`config.mk`:
```
export PLATFORM = asap7
export DESIGN_NAME = dds_sweep_controller
export DESIGN_NICKNAME = d
export VERILOG_FILES = /design/src/rtl/dds_sweep_controller.sv
export SDC_FILE = /design/constraint.sdc
export NUM_CORES = 1
export LEC_CHECK = 0
export BUFFER_PORTS_ARGS = -buffer_cell BUFx2_ASAP7_75t_R
export CORE_ASPECT_RATIO = 0.7
export CORE_MARGIN = 1.2
export CORE_UTILIZATION = 50
export CORNER = BC
export DETAILED_ROUTE_END_ITERATION = 16
export PLACE_DENSITY = 0.66
export SLEW_MARGIN = 30
export SYNTH_ARGS = -nofsm -noshare
export SYNTH_HDL_FRONTEND = slang
export SYNTH_SLANG_ARGS = --single-unit
```
`constraint.sdc`:
```
# times in ps, capacitances in fF
create_clock -name clk -period 580 [get_ports clk]
set_input_delay 29 -clock clk [delete_from_list [all_inputs] [get_ports clk]]
set_output_delay 29 -clock clk [all_outputs]
set_load 5 [all_outputs]
```
`src/rtl/dds_sweep_controller.sv`:
```
// dds_sweep_controller
//   Steps the DDS frequency control word (fsw) from a start value to a stop
//   value in fixed increments. Each value is held for a programmable dwell.
//   For every point, the output frequency is computed as
//   freq = fsw * ACC_CLK_HZ >> TABLE_SIZE_LOG2, using one shift-add cycle
//   per fsw bit.
//
// Ports
//   clk, rst      : clock, asynchronous active-high reset
//   start         : one-cycle pulse; begins a sweep when idle
//   stop          : aborts a sweep in progress (wins over start)
//   continuous    : 0 = single sweep, 1 = wrap to fsw_start forever
//   fsw_start/stop/step, dwell : sweep configuration, sampled at start
//   fsw, fsw_valid             : control word to the phase accumulator
//   freq_hz, freq_valid        : computed frequency for the display
//   busy, done, cfg_err        : status
module dds_sweep_controller #(
  parameter int ACC_CLK_HZ      = 10000,
  parameter int TABLE_SIZE_LOG2 = 8,
  parameter int DWELL_W         = 16
) (
  input  logic               clk,
  input  logic               rst,
  input  logic               start,
  input  logic               stop,
  input  logic               continuous,
  input  logic [7:0]         fsw_start,
  input  logic [7:0]         fsw_stop,
  input  logic [7:0]         fsw_step,
  input  logic [DWELL_W-1:0] dwell,
  output logic [7:0]         fsw,
  output logic               fsw_valid,
  output logic [13:0]        freq_hz,
  output logic               freq_valid,
  output logic               busy,
  output logic               done,
  output logic               cfg_err
);

  localparam logic [13:0] K = 14'(ACC_CLK_HZ);

  typedef enum logic [2:0] {
    S_IDLE, S_LOAD, S_CALC, S_DWELL, S_STEP, S_DONE
  } state_t;

  state_t             state_reg, state_next;
  logic [7:0]         cur_reg, cur_next;
  logic [7:0]         first_reg, first_next;
  logic [7:0]         last_reg, last_next;
  logic [7:0]         step_reg, step_next;
  logic [DWELL_W-1:0] dwell_reg, dwell_next;
  logic               cont_reg, cont_next;
  logic [21:0]        acc_reg, acc_next;
  logic [2:0]         bit_reg, bit_next;
  logic [DWELL_W-1:0] cnt_reg, cnt_next;
  logic [7:0]         fsw_reg, fsw_next;
  logic [13:0]        freq_reg, freq_next;
  logic               fsw_valid_reg, fsw_valid_next;
  logic               freq_valid_reg, freq_valid_next;
  logic               done_reg, done_next;
  logic               cfg_err_reg, cfg_err_next;

  // Multiplier constant pre-shifted for each fsw bit position.
  logic [21:0] addend [8];
  genvar gi;
  generate
    for (gi = 0; gi < 8; gi++) begin : g_addend
      assign addend[gi] = 22'(K) << gi;
    end
  endgenerate

  logic        cfg_ok;
  logic [21:0] sum;
  logic [8:0]  step_sum;

  assign cfg_ok = (fsw_start != 8'd0) && (fsw_step != 8'd0) &&
                  (fsw_start <= 8'd127) && (fsw_stop <= 8'd127) &&
                  (fsw_start <= fsw_stop);

  assign sum      = acc_reg + (cur_reg[bit_reg] ? addend[bit_reg] : 22'd0);
  // Nine bits, so that cur + step cannot wrap past the stop bound.
  assign step_sum = {1'b0, cur_reg} + {1'b0, step_reg};

  always_comb begin
    state_next      = state_reg;
    cur_next        = cur_reg;
    first_next      = first_reg;
    last_next       = last_reg;
    step_next       = step_reg;
    dwell_next      = dwell_reg;
    cont_next       = cont_reg;
    acc_next        = acc_reg;
    bit_next        = bit_reg;
    cnt_next        = cnt_reg;
    fsw_next        = fsw_reg;
    freq_next       = freq_reg;
    fsw_valid_next  = 1'b0;
    freq_valid_next = 1'b0;
    done_next       = 1'b0;
    cfg_err_next    = 1'b0;

    if (state_reg == S_IDLE) begin
      if (!stop && start) begin
        if (cfg_ok) begin
          cur_next   = fsw_start;
          first_next = fsw_start;
          last_next  = fsw_stop;
          step_next  = fsw_step;
          // A dwell of zero still holds the point for one cycle.
          dwell_next = (dwell == '0) ? DWELL_W'(1) : dwell;
          cont_next  = continuous;
          state_next = S_LOAD;
        end else begin
          cfg_err_next = 1'b1;
        end
      end
    end else if (stop) begin
      // Abort: outputs hold, and any partial product is simply dropped.
      state_next = S_IDLE;
    end else begin
      case (state_reg)
        S_LOAD: begin
          fsw_next       = cur_reg;
          fsw_valid_next = 1'b1;
          acc_next       = 22'd0;
          bit_next       = 3'd0;
          state_next     = S_CALC;
        end
        S_CALC: begin
          acc_next = sum;
          bit_next = bit_reg + 3'd1;
          if (bit_reg == 3'd7) begin
            freq_next       = 14'(sum >> TABLE_SIZE_LOG2);
            freq_valid_next = 1'b1;
            cnt_next        = dwell_reg;
            state_next      = S_DWELL;
          end
        end
        S_DWELL: begin
          if (cnt_reg == DWELL_W'(1)) begin
            state_next = S_STEP;
          end else begin
            cnt_next = cnt_reg - DWELL_W'(1);
          end
        end
        S_STEP: begin
          if (step_sum <= {1'b0, last_reg}) begin
            cur_next   = step_sum[7:0];
            state_next = S_LOAD;
          end else if (cont_reg) begin
            cur_next   = first_reg;
            state_next = S_LOAD;
          end else begin
            state_next = S_DONE;
          end
        end
        S_DONE: begin
          done_next  = 1'b1;
          state_next = S_IDLE;
        end
        default: state_next = S_IDLE;
      endcase
    end
  end

  always_ff @(posedge clk or posedge rst) begin
    if (rst) begin
      state_reg      <= S_IDLE;
      cur_reg        <= 8'd0;
      first_reg      <= 8'd0;
      last_reg       <= 8'd0;
      step_reg       <= 8'd0;
      dwell_reg      <= '0;
      cont_reg       <= 1'b0;
      acc_reg        <= 22'd0;
      bit_reg        <= 3'd0;
      cnt_reg        <= '0;
      fsw_reg        <= 8'd0;
      freq_reg       <= 14'd0;
      fsw_valid_reg  <= 1'b0;
      freq_valid_reg <= 1'b0;
      done_reg       <= 1'b0;
      cfg_err_reg    <= 1'b0;
    end else begin
      state_reg      <= state_next;
      cur_reg        <= cur_next;
      first_reg      <= first_next;
      last_reg       <= last_next;
      step_reg       <= step_next;
      dwell_reg      <= dwell_next;
      cont_reg       <= cont_next;
      acc_reg        <= acc_next;
      bit_reg        <= bit_next;
      cnt_reg        <= cnt_next;
      fsw_reg        <= fsw_next;
      freq_reg       <= freq_next;
      fsw_valid_reg  <= fsw_valid_next;
      freq_valid_reg <= freq_valid_next;
      done_reg       <= done_next;
      cfg_err_reg    <= cfg_err_next;
    end
  end

  assign fsw        = fsw_reg;
  assign fsw_valid  = fsw_valid_reg;
  assign freq_hz    = freq_reg;
  assign freq_valid = freq_valid_reg;
  assign busy       = (state_reg != S_IDLE);
  assign done       = done_reg;
  assign cfg_err    = cfg_err_reg;

endmodule
```
==> results summary, run 1 <==
The flow ran to the end, and the final reports show no timing, DRC or antenna violations. The most used flip-flop cell after synthesis is DFFASRHQNx1_ASAP7_75t_R. The tool flagged a number of max-cap violations equal to 0.

The portion of the post-synthesis area used by sequential elements is 0.351. The worst pin sits at a relative slew slack of 0.428. For this design, the slowest cell found on the critical path is DFFASRHQNx1_ASAP7_75t_R.

The number of flip-flops under the largest register name is 18. The share of the cycle needed by the critical path after routing is 0.767. After floorplanning, the core was divided into 48 placement rows.

Dividing the synthesized area by the synthesized cell count gives 0.133 µm². The maximum clock skew at final layout is 4.26 ps. The first-pass GRT wire length is 4.38 mm. The finished cells cover 145 µm². The quantity of I/O buffers inserted on ports is 71. Pin placement for this block handled 72 I/O pins. Setup repair after global routing left no endpoint under its margin. STA puts the critical path data arrival time at 493 ps. The depth of the CTS H-tree is 4.

The critical path's largest stage delay is 70 ps. The number of buffers between clock root and the deepest sink is 2. The total global-route track usage came out at 0.102. The number of hold violations in the final report came out at 0. The top cell type's share of synthesized area came out at 0.351. The worst setup path is captured at a flop. 0 antenna diodes ended up in the layout.

The max-slew violation total from the final report came out at 0. By area the synthesized netlist is led by DFFASRHQNx1_ASAP7_75t_R 35%, OA21x2_ASAP7_75t_R 7.5%, NAND2x1_ASAP7_75t_R 6.7%. The initial detailed-routing violation count came out at 280. The combined area of all synthesized cells came out at 124 µm². The later-pin clock latency in the skew report is 63 ps. The clock root buffer master is BUFx4_ASAP7_75t_R. The sort of element at the start of the critical path is a flop. The post-layout minimum cycle time is 445 ps. Of the total synthesized cell area, the portion taken by AND, OR, NAND and NOR gates is 0.212. The ratio of routed vias to standard cells is 7.59. The number of distinct library cell variants in the gate-level netlist after synthesis came out at 42. The share of synthesized flip-flops with an asynchronous set or reset came out at 1.00. The register area came out at 43.6 µm². Synthesis handed over a netlist of 935 instances. The static leakage came out at 82.7 nW. The largest total area in the synthesized netlist belongs to DFFASRHQNx1_ASAP7_75t_R. The total half-perimeter wirelength after legalization and detailed placement came out at 2.03 mm.

The most repeated cell in the gate-level netlist after synthesis is DFFASRHQNx1_ASAP7_75t_R. The final layout contains routed wiring with a total length of 2.78 mm. The initial standard-cell utilization of the core came out at 0.511. The path category of the worst min-delay check is in -> async. The congestion estimate from routability-driven global placement came to 0.599. The transition time at the pin with the least slew margin came out at 183 ps.

The worst-case IR drop observed on VDD is 3590 µV. The sum of routed wire segments on M2 is 1.25 mm. Power spread over the standard cell area amounts to 14200 nW/µm². After synthesis the netlist holds a flip-flop and latch count of 115. The vertical die dimension is 15.6 µm.

The adder and majority cell fraction of the synthesized area came out at 0.0144. Dividing the detail-routed wire length by the instance count gives 2.19 µm. In this run, post-CTS repair resized a total of 0 instances.

The compound-cell area share of the yosys netlist came out at 0.292. At the worst endpoint, the required time is 628 ps. The number of global-route vias before repair is 8243. The M3 layer wire length in the routed design came out at 1.16 mm.

The final routed DRC violation total came out at 0. By count the netlist is led by 115 x DFFASRHQNx1_ASAP7_75t_R, 96 x INVx1_ASAP7_75t_R, 95 x NAND2x1_ASAP7_75t_R. Detailed routing placed a total of 318 µm of wire on M4.

The critical path goes through INVx1, OR3x1, OR2x2, FAx1, INVx1, FAx1, MAJx2, AO31x2, AND4x1, OA221x2, AO221x1, AO21x1, XNOR2x2, OA21x2. The placed standard-cell area is 133 µm². Based on the critical path, the design can be clocked at up to 2250 MHz. The critical-path maximum fanout came out at 18. The tightest hold margin came out at 0.865 ps. The classification of the worst setup path is reg -> reg. Setup violations remaining at the end of the flow were counted as 0. The area taken by multi-input logic gates is 71.6 µm².

The x dimension of the die came out at 21.3 µm. The fraction of layout instances using a drive strength above 1 came out at 0.384. The TritonCTS buffer count came out at 17. The core utilization of the finished layout came out at 0.595.

TritonCTS built the clock tree. By area, the combinational part of the netlist is dominated by compound AO/OA/AOI/OAI gates. The pre-antenna-repair detailed-routing pass consisted of 4 iterations. Once detail routing completed, the nets flagged for antenna violations numbered 0. The pin count of the biggest net entering global routing came out at 64.

Summed over all failing endpoints, the final setup total negative slack is 0 ps. The die footprint came out at 331 µm². After filler insertion, the fill cell instance count of the layout stands at 1353. The area growth from synthesis to final layout came out at 16.6%. The XOR/XNOR share of the synthesized area is 0.0567. The overall overflow remaining after global route came out at 0. Clock-pin slew was measured on the worst setup and hold paths at 11 ps.

The floorplan step defined a core boundary enclosing 244 µm². The number of nets at the end of the flow is 1212. The final route contains 9656 vias. Signal routing reaches up to M5. The count of warnings emitted by yosys is 1. Counting every sink on the clock net gives 115.
-- metrics by stage --
step	total power, mW	instances	worst slack [ps]
global route	2.13	1273	121
detailed placement	1.69	1158	140
global placement	1.68	1158	143
CTS	2.05	1269	137
finish	2.06	1273	135
floorplan	1.59	1049	158
-- layout make-up --
| cell class | count | share of cell area |
|---|---|---|
| Clock buffer | 20 | 0.0277 |
| Clock inverter | 12 | 0.0107 |
| Inverter | 97 | 0.0295 |
| Multi-Input combinational cell | 659 | 0.494 |
| Sequential cell | 115 | 0.301 |
| Tap cell | 96 | 0.0193 |
| Tie cell | 115 | 0.0347 |
| Timing Repair Buffer | 159 | 0.0839 |
-- kinds of logic after synthesis --
family                     count (synthesis)
xor gates and xnor gates                  44
other                                      1
DFF                                      115
AOI/OAI and AO/OA                        309
buffers and inverters                    160
adders and majority gates                 12
and+or+nand+nor                          294
-- final timing paths --
kind,from,end,slack [ps],cells after the start
min in group clk,fsw_start[6],first_reg[6],3,4
hold / removal,rst,cfg_err,0.9,4
setup / recovery,bit_reg[2],freq_hz[13],135,14
hold reg to reg,cnt_reg[11],cnt_reg[11],39,1
max in group asynchronous,rst,acc_reg[15],474,6
setup reg to reg,bit_reg[2],freq_hz[13],135,14
-- what timing repair did --
action                    4_1_cts  5_1_grt
hold buffers                   79        2
hold endpoints to repair       47       18
setup buffers                   0        0
-- cells in the final DEF (no fill, tap or decap), types with 4 or more instances in the layout --
cell / instances
BUFx2_ASAP7_75t_R: 152
DFFASRHQNx1_ASAP7_75t_R: 115
TIEHIx1_ASAP7_75t_R: 115
INVx1_ASAP7_75t_R: 95
NAND2x1_ASAP7_75t_R: 95
OA21x2_ASAP7_75t_R: 92
AO21x1_ASAP7_75t_R: 75
AND2x2_ASAP7_75t_R: 48
AND3x1_ASAP7_75t_R: 43
XNOR2x2_ASAP7_75t_R: 34
NOR2x1_ASAP7_75t_R: 27
OR2x2_ASAP7_75t_R: 27
OR3x1_ASAP7_75t_R: 22
OA211x2_ASAP7_75t_R: 18
OAI22x1_ASAP7_75t_R: 18
BUFx10_ASAP7_75t_R: 16
AO32x1_ASAP7_75t_R: 15
OAI21x1_ASAP7_75t_R: 14
AND4x1_ASAP7_75t_R: 14
AOI21x1_ASAP7_75t_R: 13
XOR2x2_ASAP7_75t_R: 10
AO22x1_ASAP7_75t_R: 10
AOI22x1_ASAP7_75t_R: 10
OR4x1_ASAP7_75t_R: 10
MAJx2_ASAP7_75t_R: 9
AO221x1_ASAP7_75t_R: 9
AOI211x1_ASAP7_75t_R: 8
AOI221x1_ASAP7_75t_R: 7
AO31x2_ASAP7_75t_R: 6
OR5x1_ASAP7_75t_R: 5
INVx4_ASAP7_75t_R: 4
INVx5_ASAP7_75t_R: 4
BUFx3_ASAP7_75t_R: 4
-- worst max-delay path, delay by kind of cell (launching register included) --
family                   cells  cell delay, ps
XOR/XNOR                     1              25
AO/OA/AOI/OAI                5             106
adder cells (fa/ha/maj)      3              75
flip-flops                   1              70
buffers and inverters        2              69
AND/OR/NAND/NOR              3              83
-- power by group --
group / internal [mW] / switching, mW
registers: 0.406 / 0.151
clock network: 0.208 / 0.148
logic: 0.592 / 0.557
total: 1.21 / 0.856
-- layer usage --
| layer | track usage | vias to the layer above |
|---|---|---|
| M1 | - | 3593 |
| M2 | 0.283 | 5355 |
| M3 | 0.169 | 648 |
| M4 | 0.0324 | 60 |
| M5 | 0.0196 | 0 |
| M6 | 0 | 0 |
| M7 | 0 | - |
Power figures use the tool's default switching activity.
==> inputs of run 2 (changes only) <==
- clock period: 580 -> 450 ps (I/O delays scaled with it)
==> results summary, run 2 (same netlist as run 1, synthesis figures left out) <==
The M4 wire length came out at 355 µm (+12%). The vertical die dimension came out at 15.6 µm (unchanged). The number of buffers between clock root and the deepest sink is 2 (unchanged). The number of max-cap violations came out at 0 (unchanged). The internal power contribution was 1.59 mW (+32%). The TritonCTS buffer count was 17 (unchanged).

The sort of element at the start of the critical path is a flop. The post-cts gate resize count came out at 0 (unchanged). The routed wire length per instance was 2.18 µm (-0.39%). The antenna diode count was 0 (unchanged). The pin count of the biggest net entering global routing came to 54 (-16%). The final routed DRC violation total was 0 (unchanged). The M3 layer wire length in the routed design came out at 1.21 mm (+4.5%).

The share of the cycle needed by the critical path after routing is 0.947 (+0.180). The proportion of power drawn by flip-flops and latches came out at 0.255 (-0.015). The critical-path maximum fanout is 26 (+8).

The maximum clock skew at final layout is 3.92 ps (-0.334 ps). The worst endpoint data arrival time came out at 475 ps (-18 ps). The total routed wirelength is 2.87 mm (+3.1%).

The worst setup path is captured at a flop. CTS placed an instance of BUFx4_ASAP7_75t_R at the clock tree root. The number of antenna-violating nets in the routed design came to 0 (unchanged). The later-pin clock latency in the skew report came to 63 ps (about the same). The final weighted congestion of routability-driven global placement came out at 0.584 (-2.5%). The initial standard-cell utilization of the core is 0.511 (unchanged). The post-CTS setup buffer count is 0 (unchanged). The depth of the CTS H-tree is 4 (unchanged). The cts-stage hold buffer count was 116 (+47%). The maximum clock frequency is 2350 MHz (+4.4%). The relative slew slack was 0.539 (+0.111). The number of setup violations in the final report was 0 (unchanged).

The clock transition at the register clock pins on the worst setup and hold paths after CTS was 12 ps (about the same). The combinational share of power came out at 0.575 (+0.018). The total half-perimeter wirelength after legalization and detailed placement came out at 2.08 mm (+2.6%). The transition time at the pin with the least slew margin is 147 ps (-35.5 ps).

The number of global-route vias before repair came to 8562 (+3.9%). The path depth of the worst reg2reg path came out at 11 (-3). The switching power total is 1.12 mW (+31%). The overall overflow remaining after global route is 0 (unchanged).

The worst ir drop on vdd is 4990 µV (+39%). The quantity of I/O buffers inserted on ports came out at 71 (unchanged). The fraction of layout instances using a drive strength above 1 came out at 0.407 (+0.0227).

The die footprint came out at 331 µm² (unchanged). The power per cell area came to 18300 nW/µm² (+29%). The worst hold path belongs to the class in -> reg.

The static leakage is 85.5 nW (+3.4%). The first-pass GRT wire length came out at 4.48 mm (+2.4%). The area of the core was 244 µm² (unchanged). The number of hold violations in the final report was 0 (unchanged). The worst setup path is of the reg -> reg kind. The ratio of routed vias to standard cells is 7.58 (about the same). The initial detailed-routing violation count is 331 (+18%). The part of the total power dissipated in the clock network came to 0.170 (-0.002). The site row count came out at 48 (unchanged). The critical path required time is 498 ps (-129 ps). TritonCTS built the clock tree.

The x dimension of the die is 21.3 µm (unchanged). The post-layout minimum cycle time was 426 ps (-18.8 ps). The number of detailed-routing iterations run before antenna repair came to 4 (unchanged). Leaving out fill and tap cells, the most frequent cell in the layout is BUFx2_ASAP7_75t_R. The flow ran to the end, and the final reports show no timing, DRC or antenna violations.

The number of top-level pins came out at 72 (unchanged). Compared with the post-synthesis result, the final layout area differs by 18.9%. The number of flip-flops under the largest register name is 18 (unchanged). The number of nets at the end of the flow is 1257 (+3.7%). The total global-route track usage came out at 0.104 (+0.00254). The count of cells along the worst hold path is 4. The sum of routed wire segments on M2 came out at 1.25 mm (-0.56%). The number of sinks on the clock net came out at 115 (unchanged).

Setup repair after global routing left no endpoint under its margin. The max-slew violation total from the final report came out at 0 (unchanged). The routed via count was 9991 (+3.5%). The top cell types in the final layout, fill and taps aside, are 187 x BUFx2_ASAP7_75t_R, 115 x DFFASRHQNx1_ASAP7_75t_R, 115 x TIEHIx1_ASAP7_75t_R, 95 x INVx1_ASAP7_75t_R, 95 x NAND2x1_ASAP7_75t_R.

The cell count after placement is 1170 (+1.0%). The highest metal layer with signal wires is M5. The final-layout setup total negative slack came out at 0 ps (unchanged). The switching part of the total is 0.413 (-0.00210). The non-filler instance count after layout came to 1318 (+3.5%).
[run 2: cell count changes in the layout (fill, tap and decap cells not counted), moves of 2 or more]
cell	change
BUFx2_ASAP7_75t_R	+35
INVx5_ASAP7_75t_R	+2
BUFx3_ASAP7_75t_R	+11
INVx4_ASAP7_75t_R	-2
[run 2: path summary, 6_finish.rpt]
path / from / endpoint / slack, ps
max: bit_reg[2] / freq_hz[13] / 24
min: stop / done / 3
max reg2reg: bit_reg[2] / freq_hz[13] / 24
min reg2reg: cnt_reg[11] / cnt_reg[11] / 40
max in group asynchronous: rst / freq_hz[4] / 397
min in group asynchronous: rst / first_reg[3] / 3
[run 2: worst max-delay path, stage by stage (launching register included)]
cell and delay, ps:
DFFASRHQNx1_ASAP7_75t_R 58, BUFx3_ASAP7_75t_R 35, AND2x2_ASAP7_75t_R 25, OA211x2_ASAP7_75t_R 29, AOI21x1_ASAP7_75t_R 41, NAND2x1_ASAP7_75t_R 42, AO21x1_ASAP7_75t_R 33, OA221x2_ASAP7_75t_R 33
AO221x1_ASAP7_75t_R 34, AO21x1_ASAP7_75t_R 28, XNOR2x2_ASAP7_75t_R 23, OA21x2_ASAP7_75t_R 15
[run 2: power by group through the flow]
stage	clock [mW]	combinational (mW)	sequential, mW
detailed placement	0	1.49	0.694
floorplan	0	1.41	0.630
finish	0.461	1.56	0.691
global placement	0	1.49	0.695
global route	0.479	1.62	0.699
CTS	0.464	1.55	0.688
[run 2: stage by stage]
stage / worst slack, ps / area, µm² / hold WS, ps / power [mW] / utilization
2_1_floorplan: 28.4 / 129 / 22.0 / 2.04 / -
3_3_place_gp: 46.6 / 134 / 34.8 / 2.18 / 0.550
3_5_place_dp: 39.4 / 134 / 34.9 / 2.19 / 0.550
4_1_cts: 35.3 / 148 / 0.648 / 2.70 / 0.607
5_1_grt: 17.6 / 148 / 1.71 / 2.79 / 0.607
6_report: 23.7 / 148 / 3.22 / 2.71 / 0.607
[run 2: per-layer routing]
metal	vias to the layer above	global-route usage
M6	0	0
M3	796	0.174
M4	77	0.0306
M2	5435	0.290
M5	0	0.0210
M1	3683	-
M7	-	0
[run 2: final cells by class]
cell class | count | area [µm²]
flip-flops and latches | 115 | 43.6
clock buffers | 20 | 4.01
well taps | 96 | 2.80
fillers | 1289 | 95.7
multi-input cells | 659 | 71.6
tie cells | 115 | 5.03
clock inverters | 12 | 1.33
repair buffers | 204 | 15.2
inverters | 97 | 4.27
==> inputs of run 3 (changes only) <==
- CELL_PAD_IN_SITES_DETAIL_PLACEMENT: unset -> 1
- CELL_PAD_IN_SITES_GLOBAL_PLACEMENT: unset -> 1
- CORE_MARGIN: 1.2 -> 2.5
- CORE_UTILIZATION: 50 -> 49
- PLACE_DENSITY: 0.66 -> 0.78
==> results summary, run 3 (same netlist as run 1, synthesis figures left out) <==
The final routed DRC violation total came out at 0 (unchanged). The power per cell area came out at 18500 nW/µm² (+0.91%). The critical-path maximum fanout came out at 39 (+50%). The later-pin clock latency in the skew report is 64 ps (about the same). The number of sinks on the clock net came out at 115 (unchanged). The area growth from synthesis to final layout is 18.5%. The initial detailed-routing violation count was 308 (-6.9%).

The relative slew slack was 0.405 (-0.135). The number of max-cap violations is 0 (unchanged). The sort of element at the start of the critical path is a flop.

The number of setup violations in the final report is 0 (unchanged). The number of buffers between clock root and the deepest sink came out at 2 (unchanged). The M4 wire length came to 380 µm (+7.0%).

The die footprint is 441 µm² (+33%). The total global-route track usage is 0.0921 (-0.0124). The depth of the CTS H-tree came to 4 (unchanged).

The post-layout minimum cycle time is 407 ps (-19.1 ps). The root buffer cell chosen for the clock tree is BUFx4_ASAP7_75t_R. The number of flip-flops under the largest register name is 18 (unchanged).

The sum of routed wire segments on M2 was 1.43 mm (+15%). The largest individual stage delay along the critical path comes from the cell DFFASRHQNx1_ASAP7_75t_R. The vertical die dimension came out at 18.3 µm (+18%). The static leakage was 84.9 nW (-0.78%). The library cell used most frequently in the layout, excluding fill and tap cells, is BUFx2_ASAP7_75t_R. The transition time at the pin with the least slew margin came to 190 ps (+43.1 ps).

The pin count of the biggest net entering global routing is 64 (+19%). The run finished with clean final reports. Traced cell by cell, the critical path runs through BUFx3, NAND2x1, OA211x2, AOI21x1, NAND2x1, AO21x1, OA221x2, AO221x1, AO21x1, XNOR2x2, OA21x2. The routed wire length per instance came to 2.63 µm (+21%). The number of hold violations in the final report was 0 (unchanged).

The quantity of I/O buffers inserted on ports came to 71 (unchanged). The antenna diode count is 0 (unchanged). The fraction of layout instances using a drive strength above 1 came out at 0.403 (-0.00342).

In this run the most critical hold path is launched from stop. The maximum clock frequency came to 2460 MHz (+4.7%). STA classifies the critical path endpoint as a flop. The TritonCTS buffer count is 17 (unchanged). The core utilization of the finished layout came out at 0.600 (-0.00697). The clock transition at the register clock pins on the worst setup and hold paths after CTS came out at 12 ps (about the same). The total routed wirelength came out at 3.45 mm (+20%). The number of nets at the end of the flow was 1250 (-0.56%). The path category of the worst min-delay check is in -> reg. The worst endpoint data arrival time is 455 ps (-19 ps). The max-slew violation total from the final report was 0 (unchanged).

The x dimension of the die is 24.0 µm (+13%). The overall overflow remaining after global route is 0 (unchanged). The maximum clock skew at final layout came out at 4.47 ps (+0.545 ps). The ratio of routed vias to standard cells is 7.78 (+2.6%).

The M3 layer wire length in the routed design is 1.57 mm (+30%). The critical path required time was 498 ps (about the same). The initial standard-cell utilization of the core is 0.506 (-0.00437). The critical path's largest stage delay is 49 ps (-9 ps). The total half-perimeter wirelength after legalization and detailed placement came out at 2.31 mm (+11%). The final weighted congestion of routability-driven global placement is 0.597 (+2.3%). The post-cts gate resize count is 0 (unchanged). The area of the core is 246 µm² (+0.86%).

The site row count is 48 (unchanged). The number of global-route vias before repair is 9207 (+7.5%). The final-layout setup total negative slack is 0 ps (unchanged). In the layout the commonest cells are 185 x BUFx2_ASAP7_75t_R, 115 x DFFASRHQNx1_ASAP7_75t_R, 115 x TIEHIx1_ASAP7_75t_R, 95 x INVx1_ASAP7_75t_R, 95 x NAND2x1_ASAP7_75t_R. The number of detailed-routing iterations run before antenna repair is 4 (unchanged).

The tightest hold margin is 5.24 ps (+2.03 ps). The first-pass GRT wire length came to 5.25 mm (+17%). The highest metal layer with signal wires is M5.

The most critical setup path has its startpoint at bit_reg[1]. The worst ir drop on vdd is 4710 µV (-5.6%). The share of the cycle needed by the critical path after routing came out at 0.905 (-0.0424). The number of top-level pins is 72 (unchanged). The startpoint identified for the worst register-to-register timing path is bit_reg[1].

The routed via count is 10200 (+2.0%). Setup repair after global routing left no endpoint under its margin. The setup path with the least slack is of type reg -> reg. The clock tree from TritonCTS is done.

The number of antenna-violating nets in the routed design came out at 0 (unchanged). The overall power of the completed layout came out at 2.73 mW (+0.61%).
[run 3: cell count changes in the layout (fill, tap and decap cells not counted)]
| cell | previous run | this run |
|---|---|---|
| CKINVDCx5p33_ASAP7_75t_R | 1 | 2 |
| INVx4_ASAP7_75t_R | 2 | 1 |
| BUFx2_ASAP7_75t_R | 187 | 185 |
| BUFx3_ASAP7_75t_R | 15 | 11 |
| BUFx8_ASAP7_75t_R | 1 | 0 |
[run 3: path summary, 6_finish.rpt]
kind / end / slack, ps / depth (start not counted)
setup / recovery: freq_hz[13] / 43 / 11
hold / removal: done / 5 / 4
setup reg to reg: freq_hz[13] / 43 / 11
hold reg to reg: first_reg[1] / 40 / 1
max in group asynchronous: fsw[5] / 337 / 4
min in group asynchronous: dwell_reg[13] / 10 / 3
[run 3: critical path: cells and delay by family, from the launching register on]
kind                      cells  cell delay [ps]
xor gates and xnor gates      1               23
DFF                           1               49
AOI/OAI and AO/OA             7              213
and+or+nand+nor               2               52
buffers and inverters         1               43
[run 3: routing by layer]
| metal | vias to the layer above | global-route usage |
|---|---|---|
| M1 | 3669 | - |
| M2 | 5748 | 0.229 |
| M3 | 715 | 0.172 |
| M4 | 62 | 0.0312 |
| M5 | 0 | 0.0161 |
| M6 | 0 | 0 |
| M7 | - | 0 |
[run 3: power breakdown]
part           total, mW  leakage [nW]  switching, mW  internal (mW)
registers          0.699          13.6          0.175          0.524
clock network      0.455          4.60          0.194          0.261
logic               1.57          66.7          0.776          0.799
[run 3: metrics by stage]
stage	instance area [µm²]	cells	setup slack, ps
finish	147	1311	42.8
global route	147	1311	32.4
CTS	147	1311	49.4
detailed placement	134	1166	52.7
global placement	134	1166	59.3
floorplan	129	1049	28.4
[run 3: final cells by class]
type	instances	area [µm²]
flip-flops and latches	115	43.6
fillers	1828	98.3
well taps	96	2.80
multi-input cells	659	71.6
repair buffers	197	14.7
clock inverters	12	1.56
clock buffers	20	3.91
inverters	97	4.27
tie cells	115	5.03
[run 3: timing repair]
item	4_1_cts	5_1_grt
setup buffers	0	0
hold buffers	113	0
setup endpoints to repair	0	0
hold endpoints to repair	63	0
